`src/rtl/conv_window_fetch_ctrl_if.sv`:
```
// SRAM read port and window handshake shared by the fetch controller and its neighbours.
// master = controller side, slave = SRAM model / window register side.
interface conv_window_fetch_ctrl_if #(
  parameter int ADDR_W = 16
);
  logic              rd_en;
  logic [ADDR_W-1:0] rd_addr;
  logic [7:0]        rd_data;
  logic [8:0][7:0]   win_data;
  logic              win_valid;
  logic              win_ready;
  logic              stall;

  modport master (
    output rd_en, rd_addr, win_data, win_valid, stall,
    input  rd_data, win_ready
  );

  modport slave (
    input  rd_en, rd_addr, win_data, win_valid, stall,
    output rd_data, win_ready
  );
endinterface

```
`src/rtl/conv_window_fetch_ctrl.sv`:
```
// Walks a 3x3, stride-1, unpadded window over an 8-bit feature map in SRAM and
// hands each assembled window to the DLA window register via valid/ready.
module conv_window_fetch_ctrl #(
  parameter int ADDR_W = 16,
  parameter int DIM_W  = 8
) (
  input  logic              clk,
  input  logic              rst,
  input  logic              start,
  input  logic [ADDR_W-1:0] base_addr,
  input  logic [DIM_W-1:0]  ifm_width,
  input  logic [DIM_W-1:0]  ifm_height,
  output logic              busy,
  output logic              done,
  conv_window_fetch_ctrl_if.master bus
);

  typedef enum logic [2:0] {IDLE, FETCH, CAPT, VALID, DONE} state_t;

  state_t            state;
  logic [ADDR_W-1:0] base_q;
  logic [DIM_W-1:0]  w_q, h_q, row, col;
  logic [1:0]        kx, ky, nxt_kx, nxt_ky;
  logic [3:0]        k, cap_k;
  logic              cap_en;
  logic              rd_en_q, win_valid_q;
  logic [ADDR_W-1:0] rd_addr_q;
  logic [8:0][7:0]   win_data_q;
  logic              col_more, row_more;

  // Pixel address of (r+oy, c+ox); products are 2*DIM_W wide, sum wraps at ADDR_W.
  function automatic logic [ADDR_W-1:0] win_addr(
    input logic [ADDR_W-1:0] b,
    input logic [DIM_W-1:0]  w,
    input logic [DIM_W-1:0]  r,
    input logic [DIM_W-1:0]  c,
    input logic [1:0]        oy,
    input logic [1:0]        ox
  );
    logic [2*DIM_W-1:0] y, x, off;
    y   = {{DIM_W{1'b0}}, r} + {{(2*DIM_W-2){1'b0}}, oy};
    x   = {{DIM_W{1'b0}}, c} + {{(2*DIM_W-2){1'b0}}, ox};
    off = y * {{DIM_W{1'b0}}, w} + x;
    return b + ADDR_W'(off);
  endfunction

  // NOTE: every variable gets a default first so no path leaves it unassigned (no latch).
  always_comb begin
    nxt_kx = kx + 2'd1;
    nxt_ky = ky;
    if (kx == 2'd2) begin
      nxt_kx = 2'd0;
      nxt_ky = ky + 2'd1;
    end
    col_more = col < (w_q - DIM_W'(3));
    row_more = row < (h_q - DIM_W'(3));
  end

  // NOTE: state is updated with non-blocking assignments so every register sees pre-edge values.
  always_ff @(posedge clk) begin
    if (!rst) begin
      state       <= IDLE;
      base_q      <= '0;
      w_q         <= '0;
      h_q         <= '0;
      row         <= '0;
      col         <= '0;
      kx          <= '0;
      ky          <= '0;
      k           <= '0;
      cap_k       <= '0;
      cap_en      <= 1'b0;
      rd_en_q     <= 1'b0;
      rd_addr_q   <= '0;
      win_valid_q <= 1'b0;
      busy        <= 1'b0;
      done        <= 1'b0;
      // NOTE: the window byte array is reset on purpose; consumers expect zeros after reset.
      win_data_q  <= '0;
    end else begin
      // Read data returns one cycle after the strobe, so capture trails the read by one cycle.
      cap_en <= rd_en_q;
      cap_k  <= k;
      if (cap_en) win_data_q[cap_k] <= bus.rd_data;

      case (state)
        IDLE: begin
          if (start) begin
            base_q <= base_addr;
            w_q    <= ifm_width;
            h_q    <= ifm_height;
            busy   <= 1'b1;
            if (ifm_width < DIM_W'(3) || ifm_height < DIM_W'(3)) begin
              state <= DONE;
            end else begin
              row       <= '0;
              col       <= '0;
              kx        <= '0;
              ky        <= '0;
              k         <= '0;
              rd_en_q   <= 1'b1;
              rd_addr_q <= base_addr;
              state     <= FETCH;
            end
          end
        end

        FETCH: begin
          if (k == 4'd8) begin
            rd_en_q <= 1'b0;
            state   <= CAPT;
          end else begin
            k         <= k + 4'd1;
            kx        <= nxt_kx;
            ky        <= nxt_ky;
            rd_addr_q <= win_addr(base_q, w_q, row, col, nxt_ky, nxt_kx);
          end
        end

        CAPT: begin
          win_valid_q <= 1'b1;
          state       <= VALID;
        end

        VALID: begin
          if (bus.win_ready) begin
            win_valid_q <= 1'b0;
            kx          <= '0;
            ky          <= '0;
            k           <= '0;
            if (col_more) begin
              col       <= col + DIM_W'(1);
              rd_en_q   <= 1'b1;
              rd_addr_q <= win_addr(base_q, w_q, row, col + DIM_W'(1), 2'd0, 2'd0);
              state     <= FETCH;
            end else if (row_more) begin
              col       <= '0;
              row       <= row + DIM_W'(1);
              rd_en_q   <= 1'b1;
              rd_addr_q <= win_addr(base_q, w_q, row + DIM_W'(1), '0, 2'd0, 2'd0);
              state     <= FETCH;
            end else begin
              done  <= 1'b1;
              state <= DONE;
            end
          end
        end

        DONE: begin
          // A degenerate job arrives with done low and spends one extra cycle here.
          if (done) begin
            done  <= 1'b0;
            busy  <= 1'b0;
            state <= IDLE;
          end else begin
            done <= 1'b1;
          end
        end

        default: state <= IDLE;
      endcase
    end
  end

  assign bus.rd_en     = rd_en_q;
  assign bus.rd_addr   = rd_addr_q;
  assign bus.win_data  = win_data_q;
  assign bus.win_valid = win_valid_q;
  assign bus.stall     = win_valid_q & ~bus.win_ready;

endmodule

```
`src/flat_wrapper.sv`:
```
// flat-port wrapper written by rule: the top's interface ports become plain ports
module conv_window_fetch_ctrl_flat 
#(
  parameter int ADDR_W = 16,
  parameter int DIM_W  = 8
)
  (clk, rst, start, base_addr, ifm_width, ifm_height, busy, done, bus_rd_en, bus_rd_addr, bus_win_data, bus_win_valid, bus_stall, bus_rd_data, bus_win_ready);
  conv_window_fetch_ctrl_if #(.ADDR_W(ADDR_W)) bus_i ();
  input  logic clk;
  input  logic rst;
  input  logic start;
  input  logic [ADDR_W-1:0] base_addr;
  input  logic [DIM_W-1:0] ifm_width;
  input  logic [DIM_W-1:0] ifm_height;
  output logic busy;
  output logic done;
  output wire logic [$bits(bus_i.rd_en)-1:0] bus_rd_en;
  output wire logic [$bits(bus_i.rd_addr)-1:0] bus_rd_addr;
  output wire logic [$bits(bus_i.win_data)-1:0] bus_win_data;
  output wire logic [$bits(bus_i.win_valid)-1:0] bus_win_valid;
  output wire logic [$bits(bus_i.stall)-1:0] bus_stall;
  input wire logic [$bits(bus_i.rd_data)-1:0] bus_rd_data;
  input wire logic [$bits(bus_i.win_ready)-1:0] bus_win_ready;
  assign bus_rd_en = bus_i.rd_en;
  assign bus_rd_addr = bus_i.rd_addr;
  assign bus_win_data = bus_i.win_data;
  assign bus_win_valid = bus_i.win_valid;
  assign bus_stall = bus_i.stall;
  assign bus_i.rd_data = bus_rd_data;
  assign bus_i.win_ready = bus_win_ready;
  conv_window_fetch_ctrl #(.ADDR_W(ADDR_W), .DIM_W(DIM_W)) u_core (.clk(clk), .rst(rst), .start(start), .base_addr(base_addr), .ifm_width(ifm_width), .ifm_height(ifm_height), .busy(busy), .done(done), .bus(bus_i));
endmodule
```
`config.mk`:
```
export PLATFORM = asap7
export DESIGN_NAME = conv_window_fetch_ctrl_flat
export DESIGN_NICKNAME = d
export VERILOG_FILES = /design/src/rtl/conv_window_fetch_ctrl_if.sv /design/src/rtl/conv_window_fetch_ctrl.sv /design/src/flat_wrapper.sv
export SDC_FILE = /design/constraint.sdc
export NUM_CORES = 1
export LEC_CHECK = 0
export BUFFER_PORTS_ARGS = -buffer_cell BUFx2_ASAP7_75t_R
export CELL_PAD_IN_SITES_DETAIL_PLACEMENT = 0
export CELL_PAD_IN_SITES_GLOBAL_PLACEMENT = 1
export CORE_ASPECT_RATIO = 0.9
export CORE_MARGIN = 1
export CORE_UTILIZATION = 49
export CORNER = TC
export DETAILED_ROUTE_END_ITERATION = 12
export GPL_TIMING_DRIVEN = 0
export PLACE_DENSITY = 0.92
export SYNTH_ARGS = -nofsm -noshare
export SYNTH_HDL_FRONTEND = slang
export SYNTH_SLANG_ARGS = --single-unit
```
`constraint.sdc`:
```
# times in ps, capacitances in fF
create_clock -name clk -period 1330 [get_ports clk]
set_clock_uncertainty 20 [all_clocks]
set_input_delay 266 -clock clk [delete_from_list [all_inputs] [get_ports clk]]
set_output_delay 266 -clock clk [all_outputs]
set_load 2 [all_outputs]
```
`asap7_excerpts/config.mk`:
```
# Excerpt of asap7/config.mk
# The design's config.mk overrides what is set with ?=.
export DONT_USE_CELLS          = *x1p*_ASAP7* *xp*_ASAP7*
export DONT_USE_CELLS          += SDF* ICG*
export MIN_ROUTING_LAYER       ?= M2
export MIN_CLK_ROUTING_LAYER   ?= M4
export MAX_ROUTING_LAYER       ?= M7
```
`asap7_excerpts/tech.lef`:
```
# Excerpt of asap7/lef/asap7_tech_1x_201209.lef
LAYER M2
  TYPE ROUTING ;
  DIRECTION HORIZONTAL ;
  WIDTH 0.018 ;
  PITCH 0.045 0.036 ;
END M2
LAYER M3
  TYPE ROUTING ;
  DIRECTION VERTICAL ;
  PITCH 0.036 ;
  WIDTH 0.018 ;
END M3
LAYER M4
  TYPE ROUTING ;
  DIRECTION HORIZONTAL ;
  PITCH 0.048 ;
  WIDTH 0.024 ;
END M4
LAYER M5
  TYPE ROUTING ;
  DIRECTION VERTICAL ;
  PITCH 0.048 ;
  WIDTH 0.024 ;
END M5
LAYER M6
  TYPE ROUTING ;
  DIRECTION HORIZONTAL ;
  PITCH 0.064 ;
  WIDTH 0.032 ;
END M6
LAYER M7
  TYPE ROUTING ;
  DIRECTION VERTICAL ;
  PITCH 0.064 ;
  WIDTH 0.032 ;
  TYPE ROUTING ;
  DIRECTION VERTICAL ;
END M7
# Excerpt of asap7/lef/asap7sc7p5t_28_R_1x_220121a.lef
SITE asap7sc7p5t
  CLASS CORE ;
  SIZE 0.054 BY 0.270 ;
END asap7sc7p5t
```
`asap7_excerpts/setRC.tcl`:
```
# Excerpt of asap7/setRC.tcl
# Resistance in kohm and capacitance in fF, per um of wire. Final timing uses extracted values instead.
set_layer_rc -layer M2 -resistance 4.62311E-02 -capacitance 1.84542E-01
set_layer_rc -layer M3 -resistance 3.63251E-02 -capacitance 1.53955E-01
set_layer_rc -layer M4 -resistance 2.03083E-02 -capacitance 1.89434E-01
set_layer_rc -layer M5 -resistance 1.93005E-02 -capacitance 1.71593E-01
set_layer_rc -layer M6 -resistance 1.18619E-02 -capacitance 1.76146E-01
set_layer_rc -layer M7 -resistance 1.25311E-02 -capacitance 1.47030E-01
set_wire_rc -signal -resistance 3.23151E-02 -capacitance 1.73323E-01
set_wire_rc -clock -resistance 5.13971E-02 -capacitance 1.44549E-01
```
`asap7_excerpts/cells.lib`:
```
/* Excerpt of the cell library that the flow read, with its values unchanged. It holds, for a
   selection of cell families, the type with the most total area after synthesis of run 1. It also
   covers part of the worst setup path after synthesis of run 1. Some of that path's arcs have their
   delay table, in full. Of an arc's conditions, only those that set its delay on the path are kept.
   All files have the units and conditions of the first. Other cells, attributes and tables are
   omitted. */
/* asap7/lib/NLDM/asap7sc7p5t_AO_RVT_TT_nldm_211120.lib.gz */
library (asap7sc7p5t_AO_RVT_TT_nldm_211120) {
  delay_model : table_lookup;
  capacitive_load_unit (1,ff);
  leakage_power_unit : "1pW";
  time_unit : "1ps";
  voltage_unit : "1V";
  nom_temperature : 25;
  nom_voltage : 0.7;
  operating_conditions (PVT_0P7V_25C) {
    process : 1;
    temperature : 25;
    voltage : 0.7;
  }
  lu_table_template (delay_template_7x7_x1) {
    variable_1 : input_net_transition;
    variable_2 : total_output_net_capacitance;
  }
  cell (AO221x1_ASAP7_75t_R) {
    area : 0.1458;
    pin (Y) {
      direction : output;
      function : "(A1 * A2) + (B1 * B2) + (C)";
      timing () {
        related_pin : "B2";
        timing_sense : positive_unate;
        timing_type : combinational;
        when : "(A1 * !A2 * B1 * !C)";
        cell_rise (delay_template_7x7_x1) {
          index_1 ("5, 10, 20, 40, 80, 160, 320");
          index_2 ("0.72, 1.44, 2.88, 5.76, 11.52, 23.04, 46.08");
          values ( \
            "22.9492, 26.6994, 33.1593, 44.9635, 67.8306, 113.28, 204.038", \
            "24.0313, 27.7765, 34.2354, 46.0479, 68.9209, 114.363, 205.126", \
            "26.2454, 29.9758, 36.4479, 48.2634, 71.1483, 116.598, 207.359", \
            "30.1734, 33.9887, 40.5175, 52.3794, 75.2689, 120.723, 211.487", \
            "36.1842, 40.1198, 46.7946, 58.7965, 81.829, 127.299, 218.078", \
            "44.896, 49.0736, 55.9254, 68.0675, 91.1435, 136.924, 227.669", \
            "56.506, 61.1782, 68.5156, 80.9657, 104.265, 149.898, 240.535" \
          );
        }
      }
    }
    pin (A1) {
      direction : input;
      capacitance : 0.47191;
    }
    pin (A2) {
      direction : input;
      capacitance : 0.437606;
    }
    pin (B1) {
      direction : input;
      capacitance : 0.517836;
    }
    pin (B2) {
      direction : input;
      capacitance : 0.484954;
    }
    pin (C) {
      direction : input;
      capacitance : 0.481658;
    }
  }
}
/* asap7/lib/NLDM/asap7sc7p5t_INVBUF_RVT_TT_nldm_220122.lib.gz */
library (asap7sc7p5t_INVBUF_RVT_TT_nldm_211120) {
  lu_table_template (delay_template_7x7_x1) {
    variable_1 : input_net_transition;
    variable_2 : total_output_net_capacitance;
  }
  cell (BUFx2_ASAP7_75t_R) {
    area : 0.0729;
    pin (Y) {
      direction : output;
      function : "A";
      timing () {
        related_pin : "A";
        timing_sense : positive_unate;
        timing_type : combinational;
        cell_rise (delay_template_7x7_x1) {
          index_1 ("5, 10, 20, 40, 80, 160, 320");
          index_2 ("1.44, 2.88, 5.76, 11.52, 23.04, 46.08, 92.16");
          values ( \
            "17.1391, 20.4947, 26.5415, 38.1179, 60.9729, 106.576, 197.685", \
            "18.9382, 22.2233, 28.3809, 39.8884, 62.7182, 108.327, 199.436", \
            "22.2077, 25.515, 31.5351, 43.0399, 65.9169, 111.526, 202.637", \
            "27.6291, 31.04, 37.1229, 48.6769, 71.4952, 117.088, 208.215", \
            "34.9755, 38.488, 44.615, 56.2311, 79.1033, 124.755, 215.846", \
            "44.65, 48.4698, 54.6971, 66.3408, 89.2373, 135.164, 226.117", \
            "56.8816, 61.3067, 67.9985, 79.7046, 102.412, 148.057, 239.265" \
          );
        }
      }
    }
    pin (A) {
      direction : input;
      capacitance : 0.534279;
    }
  }
}
/* asap7/lib/NLDM/asap7sc7p5t_SEQ_RVT_TT_nldm_220123.lib */
library (asap7sc7p5t_SEQ_RVT_TT_nldm_220123) {
  cell (DFFHQNx1_ASAP7_75t_R) {
    area : 0.2916;
    leakage_power () {
      value : 229.737;
    }
    pin (QN) {
      direction : output;
      function : "IQN";
    }
    pin (CLK) {
      direction : input;
      capacitance : 0.474736;
    }
    pin (D) {
      direction : input;
      capacitance : 0.558822;
    }
    ff (IQN,IQNN) {
      clocked_on : "CLK";
      next_state : "!D";
    }
  }
}
/* asap7/lib/NLDM/asap7sc7p5t_SIMPLE_RVT_TT_nldm_211120.lib.gz */
library (asap7sc7p5t_SIMPLE_RVT_TT_nldm_211120) {
  lu_table_template (delay_template_7x7_x1) {
    variable_1 : input_net_transition;
    variable_2 : total_output_net_capacitance;
  }
  cell (FAx1_ASAP7_75t_R) {
    area : 0.20412;
    leakage_power () {
      value : 212.189;
    }
    pin (CON) {
      direction : output;
      function : "(!A * !B) + (!A * !CI) + (!B * !CI)";
    }
    pin (SN) {
      direction : output;
      function : "(A * B * !CI) + (A * !B * CI) + (!A * B * CI) + (!A * !B * !CI)";
    }
    pin (A) {
      direction : input;
      capacitance : 1.82696;
    }
    pin (B) {
      direction : input;
      capacitance : 1.99671;
    }
    pin (CI) {
      direction : input;
      capacitance : 1.49446;
    }
  }
  cell (OR3x1_ASAP7_75t_R) {
    area : 0.08748;
    pin (Y) {
      direction : output;
      function : "(A) + (B) + (C)";
      timing () {
        related_pin : "A";
        timing_sense : positive_unate;
        timing_type : combinational;
        cell_fall (delay_template_7x7_x1) {
          index_1 ("5, 10, 20, 40, 80, 160, 320");
          index_2 ("0.72, 1.44, 2.88, 5.76, 11.52, 23.04, 46.08");
          values ( \
            "25.7458, 29.3404, 35.2803, 45.5561, 64.7056, 102.143, 176.808", \
            "26.7856, 30.3813, 36.3023, 46.604, 65.7187, 103.179, 177.828", \
            "29.6559, 33.2429, 39.1567, 49.4658, 68.614, 106.062, 180.722", \
            "35.1281, 38.7962, 44.7739, 55.0552, 74.2353, 111.694, 186.353", \
            "43.2963, 47.0516, 53.1983, 63.8639, 83.2008, 120.714, 195.362", \
            "55.0486, 59.0514, 65.3853, 75.8466, 95.5756, 133.269, 208.129", \
            "72.1277, 76.5694, 83.3569, 94.335, 113.851, 151.605, 226.904" \
          );
        }
      }
    }
    pin (A) {
      direction : input;
      capacitance : 0.591509;
    }
    pin (B) {
      direction : input;
      capacitance : 0.553062;
    }
    pin (C) {
      direction : input;
      capacitance : 0.553348;
    }
  }
  cell (XNOR2x2_ASAP7_75t_R) {
    area : 0.16038;
    leakage_power () {
      value : 236.537;
    }
    pin (Y) {
      direction : output;
      function : "(A * B) + (!A * !B)";
    }
    pin (A) {
      direction : input;
      capacitance : 0.972655;
    }
    pin (B) {
      direction : input;
      capacitance : 0.940348;
    }
  }
}
```
# Cells and area after synthesis of run 1, for the excerpt's cell types
[synth_cells_by_type]
columns = ["lib_cell", "n", "total_area_um2"]
rows = [
  ["DFFHQNx1", 156, 45.490],
  ["FAx1", 151, 30.822],
  ["XNOR2x2", 144, 23.095],
  ["BUFx2", 123, 8.967],
  ["OR3x1", 51, 4.461],
  ["AO221x1", 17, 2.479],
  ["other types (40)", 1367, 122.443],
  ["all cells", 2009, 237.756],
]

# Slew, load and delay along the worst setup path after synthesis of run 1
# No wires, ideal clock.
[synth_launch]
path_kind = "reg2reg"
launch_clk_at_ps = 0.0
[synth_arcs]
columns = ["lib_cell", "arc", "edges", "input_transition_ps", "load_fF", "arc_delay_ps"]
rows = [
  ["DFFHQNx1", "CLK->QN", "rise->rise", 0.0, 3.76, 62.0],
  ["INVx1", "A->Y", "rise->fall", 44.3, 4.33, 31.0],
  ["OR3x1", "A->Y", "fall->fall", 37.3, 2.68, 43.2],
  ["NAND3x1", "C->Y", "fall->rise", 25.2, 2.92, 30.8],
  ["BUFx2", "A->Y", "rise->rise", 40.0, 6.03, 37.7],
  ["INVx1", "A->Y", "rise->fall", 30.6, 2.00, 18.0],
  ["FAx1", "B->CON", "fall->rise", 20.3, 2.43, 39.1],
  ["OR3x1", "C->Y", "rise->rise", 61.6, 0.53, 26.1],
  ["BUFx2", "A->Y", "rise->rise", 9.6, 6.80, 30.3],
  ["OR3x1", "C->Y", "rise->rise", 33.4, 2.54, 29.8],
  ["XNOR2x2", "B->Y", "rise->fall", 25.6, 1.55, 39.6],
  ["BUFx2", "A->Y", "fall->fall", 12.5, 7.32, 32.0],
  ["[... 11 more ...]", "--", "--", "--", "--", "--"],
  ["FAx1", "CON->SN", "fall->rise", 73.2, 2.68, 45.0],
  ["INVx1", "A->Y", "rise->fall", 88.1, 4.40, 42.0],
  ["OA211x2", "A2->Y", "fall->fall", 48.2, 1.11, 43.8],
  ["OAI22x1", "B2->Y", "fall->rise", 15.2, 1.41, 18.1],
  ["NAND2x1", "A->Y", "rise->fall", 25.4, 1.48, 14.1],
  ["OR5x1", "E->Y", "fall->fall", 14.6, 0.52, 46.1],
  ["AO221x1", "B1->Y", "fall->fall", 15.6, 1.37, 32.8],
  ["OA211x2", "C->Y", "fall->fall", 16.7, 0.59, 38.6],
  ["OR3x1", "A->Y", "fall->fall", 12.7, 0.97, 28.8],
  ["XNOR2x2", "A->Y", "fall->rise", 13.7, 0.48, 29.0],
  ["AO221x1", "B2->Y", "rise->rise", 8.5, 0.40, 22.1],
  ["AO22x1", "A2->Y", "rise->rise", 11.2, 0.56, 22.5],
]
[synth_capture]
t_arrival_ps = 1139.8
required_ps = 1289.8
slack_ps = 150.0

==> results of run 1 <==
logic make-up after synthesis:
kind of cell               synth area share (%)
and+or+nand+nor                            22.7
AOI/OAI and AO/OA                          18.7
xor gates and xnor gates                   13.6
adders and majority gates                  15.7
buffers and inverters                      10.2
DFF                                        19.1
final timing paths:
check                from                endpoint  cells past startpoint
max          u_core.kx[0]  u_core.bus.rd_addr[15]                     32
min           u_core.k[2]         u_core.cap_k[2]                      1
max reg2reg  u_core.kx[0]  u_core.bus.rd_addr[15]                     32
min reg2reg   u_core.k[2]         u_core.cap_k[2]                      1
report_power, final:
group,switching (uW),total [uW],internal (uW)
clock network,71.4,174,102
logic,182,329,146
registers,17.6,190,173
total,271,693,421
timing repair:
item                                   CTS  global route
setup buffers                            0            11
gates resized for setup                  0             0
endpoints found under the hold margin    0             0
setup endpoints to repair                0             1
area by class of cell:
| cell class | count | area, sq um | area share (%) |
|---|---|---|---|
| Buffer | 129 | 9.64 | 3.69 |
| Clock buffer | 19 | 5.95 | 2.27 |
| Clock inverter | 13 | 2.45 | 0.937 |
| Inverter | 332 | 14.5 | 5.55 |
| Multi-Input combinational cell | 1392 | 168 | 64.3 |
| Sequential cell | 156 | 45.5 | 17.4 |
| Tap cell | 154 | 4.49 | 1.72 |
| Timing Repair Buffer | 147 | 10.9 | 4.16 |
worst register-to-register path, delay by kind of cell (launching register included):
family	cells	stage delay, ps
adders and majority gates	6	340
AOI/OAI and AO/OA	8	245
buffers and inverters	9	262
xor gates and xnor gates	2	72
DFF	1	69
and+or+nand+nor	7	244
metrics by stage:
| step | utilization, % | setup slack (ps) | power, uW | std cells | hold slack, ps |
|---|---|---|---|---|---|
| 4_1_cts | 54.1 | 12.1 | 688 | 2331 | 37.6 |
| 2_1_floorplan | - | 150 | 462 | 2009 | 39.0 |
| 3_5_place_dp | 52.4 | 28.1 | 518 | 2299 | 45.5 |
| 6_report | 54.3 | 54.7 | 693 | 2342 | 40.8 |
| 3_3_place_gp | 52.4 | 36.4 | 514 | 2299 | 44.5 |
| 5_1_grt | 54.3 | 18.9 | 713 | 2342 | 43.5 |
registers in the layout (all words and copies together), names as in the netlist:
| register | flops |
|---|---|
| u_core.cap_k | 4 |
| u_core.cap_en | 1 |
| u_core.bus.win_valid | 1 |
| u_core.state | 3 |
| u_core.row | 8 |
| u_core.bus.rd_en | 1 |
| u_core.w_q | 8 |
| u_core.k | 4 |
| u_core.h_q | 8 |
| u_core.col | 8 |
| u_core.kx | 2 |
| u_core.ky | 2 |
| u_core.bus.rd_addr | 16 |
| u_core.busy | 1 |
| u_core.base_q | 16 |
| u_core.done | 1 |
| u_core.bus.win_data | 72 |
per-layer routing:
layer  global-route usage (%)  part of all wire, %  up-vias
M7                          0                    0        -
M6                          0                0.082        0
M5                       1.99                  1.9        2
M4                       4.95                   16      127
M3                       24.4                   46     1496
M2                       30.9                   35    10200
M1                          -                    -     6494
layout by cell type, fill, tap and decap left out, types with 14 or more instances in the layout:
| master | synthesis | final |
|---|---|---|
| INVx1 | 332 | 332 |
| BUFx2 | 123 | 259 |
| NOR2x1 | 171 | 171 |
| DFFHQNx1 | 156 | 156 |
| NAND2x1 | 152 | 152 |
| FAx1 | 151 | 151 |
| OA211x2 | 149 | 149 |
| XNOR2x2 | 144 | 144 |
| AO21x1 | 81 | 81 |
| OR2x2 | 72 | 72 |
| AND3x1 | 63 | 63 |
| AND2x2 | 60 | 60 |
| XOR2x2 | 54 | 54 |
| OR3x1 | 51 | 51 |
| MAJx2 | 50 | 50 |
| OA21x2 | 38 | 38 |
| OAI21x1 | 23 | 23 |
| AOI21x1 | 18 | 18 |
| AO221x1 | 17 | 17 |
| BUFx16f | 0 | 16 |
| BUFx3 | 3 | 14 |
| OR4x1 | 14 | 14 |
| AO32x1 | 14 | 14 |
==> flow_summary.yaml, run 1 <==
run_status:
  status: "finished, final reports clean"
die:
  die-height_microns: 22.9
  initial_core_util_pct: 49.4
  dieArea_sq_um: 577
  floorplan.rows: 77
  ioPinCount: 137
  core_sq_um: 482
  die-width_microns: 25.2
routing:
  dr_wl_m4_microns: 1010
  drtIter0Drc: 463
  ant_nets: 0
  drt-pass1-iter-count: 4
  detail_route.wl_per_cell_microns: 2.62
  vias: 18300
  routed_via_density: 7.80
  post-route-drc-count: 0
  wl_m3_microns: 2840
  finalWirelength_microns: 6130
  wirelength_m2_microns: 2160
final_layout:
  diodes: 0
  final_nets: 2370
  drive_above_1_share_pct: 41.1
  num-fill-cells: 2485
  stdcell_area_sq_um: 262
  syn_to_final_growth_pct: 10.0
critical_path:
  slowest_delay_ps: 86
  criticalPathCategory: "reg -> reg"
  crit_family: "adder cells"
  r2r_setup_slack_ps: 55
  cp_num_buf_inv: 9
  crit_top_cell: "FAx1"
  critPathLaunchType: "register"
  worstPathRequired_ps: 1376
  slowest_stage: "FAx1"
  cp_max_fo: 10
  cp.arrival_ps: 1321
  crit_path_end_kind: "register"
global_routing:
  grt_pass1_wl_microns: 9180
  grt_pass1_vias: 16400
  grt_max_degree: 17
  track_usage_pct: 12.7
  overflow: 0
synthesis:
  netlist_instances: 2009
  synth_top_cell_area_share_pct: 19.1
  yosysTopAreaCell: "DFFHQNx1"
  ys.flop_type: "DFFHQNx1"
  synth_most_common_cell: "INVx1"
  netlist_area_sq_um: 238
  async_flop_share_pct: 0
  syn-num-nets: 2204
  ys_seq_area_share_pct: 19.1
  synthTopCellsByArea: "DFFHQNx1 (19%), FAx1 (13%), XNOR2x2 (9.7%)"
  avgSynthCellArea_sq_um: 0.118
  ys_types: 46
  synth-seq-cells: 156
  synth_common_cells: "INVx1 (332), NOR2x1 (171), DFFHQNx1 (156), NAND2x1 (152), FAx1 (151)"
  yosys_warnings: 1
sta:
  min_period_ps: 1275
  timing.fmax_ghz: 0.784
  finalSetupViolCount: 0
  tns_ps: 0
  slew_viol_final: 0
  timing.final.crit_share_pct: 95.9
  hold_viol: 0
  tightest_slew_ps: 210
  rsz0062_at_grt: "false"
  slew_headroom_pct: 34.2
clocking:
  clockBufferDepth: 2
  path_clk_slew_ps: 14
  clock-sinks: 156
  htree_levels: 4
  insertion_delay_ps: 92
  cts_tree: "built"
  ctsRootBufferMaster: "BUFx8"
  ctsHoldBuffers: 0
  numCtsBuffers: 17
power:
  power_per_cell_area_nw_per_um2: 2650
  p_leak_uw: 0.261
  ir_worst_vdd_v: 0.00105
placement:
  place_congestion: 0.626
  port-buffer-count: 136
  placed_area_sq_um: 252
  dpl.hpwl_microns: 5050
job:
  drv_cap: 0
min_path:
  hp-class: "reg -> reg"
Power figures use the tool's default switching activity.
==> inputs of run 2 (changes only) <==
--- a/config.mk
+++ b/config.mk
@@ -9,7 +9,7 @@
 export CELL_PAD_IN_SITES_DETAIL_PLACEMENT = 0
 export CELL_PAD_IN_SITES_GLOBAL_PLACEMENT = 1
 export CORE_ASPECT_RATIO = 0.9
-export CORE_MARGIN = 1
+export CORE_MARGIN = 1.2
 export CORE_UTILIZATION = 49
 export CORNER = TC
 export DETAILED_ROUTE_END_ITERATION = 12
==> flow_summary.yaml, run 2 (synthesized netlist as in run 1, its figures left out) <==
critical_path:
  criticalPathCategory: "reg -> reg"
  rr_startpoint: "u_core.kx[0]"
  slowest_stage: "FAx1"
  crit_path_end_kind: "register"
  crit_top_cell: "FAx1"
  worstPathRequired_ps: 1381
  r2r_setup_slack_ps: 52
  rr_worst_depth: 32
  cp.arrival_ps: 1329
  critPathLaunchType: "register"
  r2r_end: "u_core.bus.rd_addr[15]"
  slowest_delay_ps: 86
  cp_max_fo: 10
final_layout:
  seq_area_sq_um: 45.5
  mostFrequentLayoutCells: "INVx1 (332), BUFx2 (260), NOR2x1 (171)"
  largest_reg_flops: 72
  final_nets: 2367
  syn_to_final_growth_pct: 9.93
  layout_commonest_cell: "INVx1"
  diodes: 0
  drive_above_1_share_pct: 41.0
  multi_input_area_sq_um: 168
  num-fill-cells: 2478
routing:
  routed_via_density: 7.78
  ant_nets: 0
  detail_route.wl_per_cell_microns: 2.64
  finalWirelength_microns: 6180
  drt-pass1-iter-count: 4
  drtIter0Drc: 474
  vias: 18200
  post-route-drc-count: 0
die:
  core_sq_um: 475
  die-height_microns: 23.3
  dieArea_sq_um: 597
  initial_core_util_pct: 50.0
  floorplan.rows: 76
  ioPinCount: 137
  die-width_microns: 25.6
sta:
  tns_ps: 0
  timing.final.crit_share_pct: 96.1
  slew_viol_final: 0
  hold_viol: 0
  timing.fmax_ghz: 0.782
  slew_headroom_pct: 36.3
  finalSetupViolCount: 0
  rsz0062_at_grt: "false"
  min_period_ps: 1278
  tightest_slew_ps: 204
power:
  p_clk_share_pct: 26.0
  combinationalPowerShare_pct: 46.8
  switchingPower_uw: 272
  internal_power_uw: 428
  power_per_cell_area_nw_per_um2: 2680
  p_leak_uw: 0.261
  p_seq_share_pct: 27.2
  finalPower_uw: 700
  ir_worst_vdd_v: 0.00116
  swShare_pct: 38.8
min_path:
  min_to: "u_core.cap_k[2]"
  min_from: "u_core.k[2]"
  hp-class: "reg -> reg"
  hold_depth: 1
run_status:
  status: "finished, final reports clean"
clocking:
  clock-sinks: 156
  htree_levels: 4
  path_clk_slew_ps: 14
  ctsRootBufferMaster: "BUFx8"
  clockBufferDepth: 2
  cts_resized: 0
  ctsHoldBuffers: 0
  cts_tree: "built"
  numCtsBuffers: 17
  post-cts-setup-buffers: 0
  insertion_delay_ps: 89
global_routing:
  grt_max_degree: 17
  overflow: 0
  grt_pass1_wl_microns: 9220
  grt_pass1_vias: 16300
  track_usage_pct: 12.5
job:
  drv_cap: 0
placement:
  dpl.hpwl_microns: 5090
  port-buffer-count: 136
  place_congestion: 0.617
## run 2: cell types whose count changed in the layout (fill, tap and decap cells not counted), sizes merged
cell and delta:
INV -1, CKINVDC -1, BUF -1
## run 2: per-layer routing
layer  GRT usage, %  routed length, microns  vias up
M6                0                       2        0
M1                -                       -     6488
M3             24.0                    2850     1561
M2             29.6                    2100     9996
M5             1.94                     119        4
M4             5.49                    1110      143
M7                0                       0        -
## run 2: how the worst max path moves through the flow
stage | startpoint | endpoint | cells after the start
floorplan | u_core.kx[0] | u_core.bus.rd_addr[15] | 30
global placement | u_core.kx[0] | u_core.bus.rd_addr[15] | 30
detailed placement | u_core.kx[0] | u_core.bus.rd_addr[15] | 30
CTS | u_core.kx[0] | u_core.bus.rd_addr[15] | 30
global route | u_core.kx[0] | u_core.bus.rd_addr[15] | 32
finish | u_core.kx[0] | u_core.bus.rd_addr[15] | 32
## run 2: layout make-up
| class | count | area share, % |
|---|---|---|
| multi-input cells | 1392 | 64.3 |
| flip-flops and latches | 156 | 17.4 |
| inverters | 332 | 5.56 |
| repair buffers | 144 | 4.06 |
| plain buffers | 129 | 3.69 |
| clock buffers | 21 | 2.47 |
| well taps | 152 | 1.70 |
| clock inverters | 11 | 0.803 |
## run 2: critical path, delay by kind of cell, from the launching register on
kind | cells | cell delay (ps)
xor gates and xnor gates | 2 | 71
buffers and inverters | 9 | 266
and+or+nand+nor | 7 | 236
DFF | 1 | 69
AOI/OAI and AO/OA | 8 | 247
adders and majority gates | 6 | 347
## run 2: stage by stage
stage                     hold slack (ps)  setup WS [ps]  util, %  area, sq um  std cells
after floorplan                      39.0            150        -          238       2009
after global placement               44.6           29.2     53.0          252       2297
after detailed placement             43.2           18.8     53.0          252       2297
after CTS                            40.7           16.7     54.8          261       2329
after global routing                 40.9           25.1     55.0          261       2337
final                                40.3           52.0     55.0          261       2337
## run 2: power by group through the flow
stage / clock [uW] / sequential, uW / combinational [uW]
3_5_place_dp: 0 / 194 / 323
3_3_place_gp: 0 / 194 / 320
2_1_floorplan: 0 / 191 / 270
5_1_grt: 188 / 191 / 341
4_1_cts: 183 / 190 / 324
6_report: 182 / 190 / 328
==> inputs of run 3 (changes only) <==
--- a/config.mk
+++ b/config.mk
@@ -10,11 +10,11 @@
 export CELL_PAD_IN_SITES_GLOBAL_PLACEMENT = 1
 export CORE_ASPECT_RATIO = 0.9
 export CORE_MARGIN = 1.2
-export CORE_UTILIZATION = 49
+export CORE_UTILIZATION = 44
 export CORNER = TC
 export DETAILED_ROUTE_END_ITERATION = 12
 export GPL_TIMING_DRIVEN = 0
-export PLACE_DENSITY = 0.92
+export PLACE_DENSITY = 0.88
 export SYNTH_ARGS = -nofsm -noshare
 export SYNTH_HDL_FRONTEND = slang
 export SYNTH_SLANG_ARGS = --single-unit
==> constraint.sdc (replaced) <==
# times in ps, capacitances in fF
create_clock -name clk -period 1125 [get_ports clk]
set_clock_uncertainty 20 [all_clocks]
set_input_delay 225 -clock clk [delete_from_list [all_inputs] [get_ports clk]]
set_output_delay 225 -clock clk [all_outputs]
set_load 2 [all_outputs]
==> flow_summary.yaml, run 3 (synthesized netlist as in run 1, its figures left out) <==
placement:
  placed_cells: 2307
  port-buffer-count: 136
  dpl.hpwl_microns: 5180
  place_congestion: 0.658
  pre_cts_slack_ps: -121
routing:
  post-route-drc-count: 0
  ant_nets: 0
  drtIter0Drc: 592
  vias: 18400
  detail_route.wl_per_cell_microns: 2.67
  routed_via_density: 7.72
  drt-pass1-iter-count: 4
  finalWirelength_microns: 6340
sta:
  timing.final.crit_share_pct: 97.6
  finalWorstSetupSlack_ps: 27.2
  tightest_slew_ps: 217
  tns_ps: 0
  slew_headroom_pct: 32.2
  rsz0062_at_grt: "false"
  finalSetupViolCount: 0
  slew_viol_final: 0
  timing.fmax_ghz: 0.911
  hold_viol: 0
  min_period_ps: 1098
global_routing:
  grt_pass1_wl_microns: 9450
  grt_use_m3_pct: 21.9
  grt_util_m4_pct: 5.07
  overflow: 0
  track_usage_pct: 11.6
  grt_util_m2_pct: 27.5
  busiest_layer: "M2"
  grt_max_degree: 17
  grt_pass1_vias: 16600
die:
  floorplan.rows: 81
  die-height_microns: 24.5
  dieArea_sq_um: 658
  core_sq_um: 534
  ioPinCount: 137
  initial_core_util_pct: 44.5
  die-width_microns: 26.9
critical_path:
  worstPathRequired_ps: 1175
  r2r_end: "u_core.bus.rd_addr[15]"
  crit_path_end_kind: "register"
  cp.arrival_ps: 1148
  rr_worst_depth: 27
  rr_startpoint: "u_core.kx[0]"
  critPathLaunchType: "register"
  cp_max_fo: 6
  r2r_setup_slack_ps: 27
  criticalPathCategory: "reg -> reg"
clocking:
  clockBufferDepth: 2
  insertion_delay_ps: 87
  ctsRootBufferMaster: "BUFx8"
  htree_levels: 4
  clock-sinks: 156
  cts_tree: "built"
  numCtsBuffers: 17
  path_clk_slew_ps: 14
  ctsHoldBuffers: 0
min_path:
  min_to: "u_core.cap_k[2]"
  min_from: "u_core.k[2]"
  hold_depth: 1
  hp-class: "reg -> reg"
final_layout:
  final_nets: 2399
  largest_reg_flops: 72
  syn_to_final_growth_pct: 11.4
  mostFrequentLayoutCells: "INVx1 (329), BUFx2 (255), NOR2x1 (171)"
  drive_above_1_share_pct: 42.0
  final_util_pct: 49.6
  diodes: 0
  fin_cells: 2379
  layout_commonest_cell: "INVx1"
run_status:
  status: "finished, final reports clean"
power:
  finalPower_uw: 825
  p_leak_uw: 0.268
  power_per_cell_area_nw_per_um2: 3120
  ir_worst_vdd_v: 0.00132
job:
  drv_cap: 0
run 3: changes by cell type in the layout (fill, tap and decap cells not counted), moves of 2 or more:
cell          before  now
BUFx3             11   40
BUFx6f             2    9
BUFx2            260  255
CKINVDCx5p33       0    4
INVx1            332  329
INVx2              0    3
BUFx4f             1    3
CKINVDCx6p67       2    0
INVx5              3    1
run 3: final cells by class:
type	count	area [sq um]
Fill cell	2703	269
Multi-Input combinational cell	1392	168
Sequential cell	156	45.5
Inverter	332	14.6
Timing Repair Buffer	176	13.6
Buffer	129	9.93
Clock buffer	20	5.98
Tap cell	162	4.72
Clock inverter	12	2.38
run 3: stage by stage:
| stage | instance area [sq um] | hold WS (ps) |
|---|---|---|
| 3_3_place_gp | 253 | 43.6 |
| 2_1_floorplan | 238 | 39.0 |
| 6_report | 265 | 39.0 |
| 3_5_place_dp | 253 | 44.5 |
| 5_1_grt | 265 | 40.0 |
| 4_1_cts | 263 | 37.2 |
run 3: worst max-delay path by stage:
stage / start / endpoint / slack, ps / depth (start not counted)
global placement: u_core.kx[0] / u_core.bus.rd_addr[15] / -107 / 31
global route: u_core.kx[1] / u_core.bus.rd_addr[15] / 4 / 30
CTS: u_core.kx[1] / u_core.bus.rd_addr[15] / 1 / 31
detailed placement: u_core.kx[0] / u_core.bus.rd_addr[15] / -121 / 30
floorplan: u_core.kx[0] / u_core.bus.rd_addr[15] / 0.8 / 30
finish: u_core.kx[0] / u_core.bus.rd_addr[15] / 27 / 27
run 3: per-layer routing:
metal  up-vias  routed length (microns)
M6           2                        0
M7           -                        1
M1        6553                        -
M2       10200                     2290
M4         131                     1030
M3        1492                     2880
M5           4                      134
run 3: critical path, cell delays in order, from the launching register on:
cell      delay [ps]
DFFHQNx1          59
INVx2             15
OR3x1             41
XOR2x2            44
FAx1              28
OR3x1             38
BUFx6f            22
OR3x1             40
OR2x2             36
NAND2x1           31
AND3x1            38
FAx1              50
INVx1             18
FAx1              52
INVx1             19
FAx1              42
INVx1             20
FAx1             154
OA21x2            47
OA211x2           38
AOI211x1          22
AOI221x1          20
AO221x1           37
OA211x2           37
OR3x1             31
XNOR2x2           30
AO221x1           24
AO22x1            24
run 3: where the power goes:
part | internal, uW | total, uW | leakage (uW) | switching, uW
logic | 177 | 395 | 0.222 | 218
clock network | 120 | 206 | 0.0112 | 85.2
registers | 204 | 225 | 0.0346 | 20.5
total | 501 | 825 | 0.268 | 323
run 3: repair_timing:
| action | 4_1_cts | 5_1_grt |
|---|---|---|
| endpoints found under the setup margin | 4 | 2 |
| resized for setup | 1 | 3 |
| pin swaps | 12 | 20 |
| endpoints found under the hold margin | 0 | 0 |
| setup buffers | 21 | 19 |
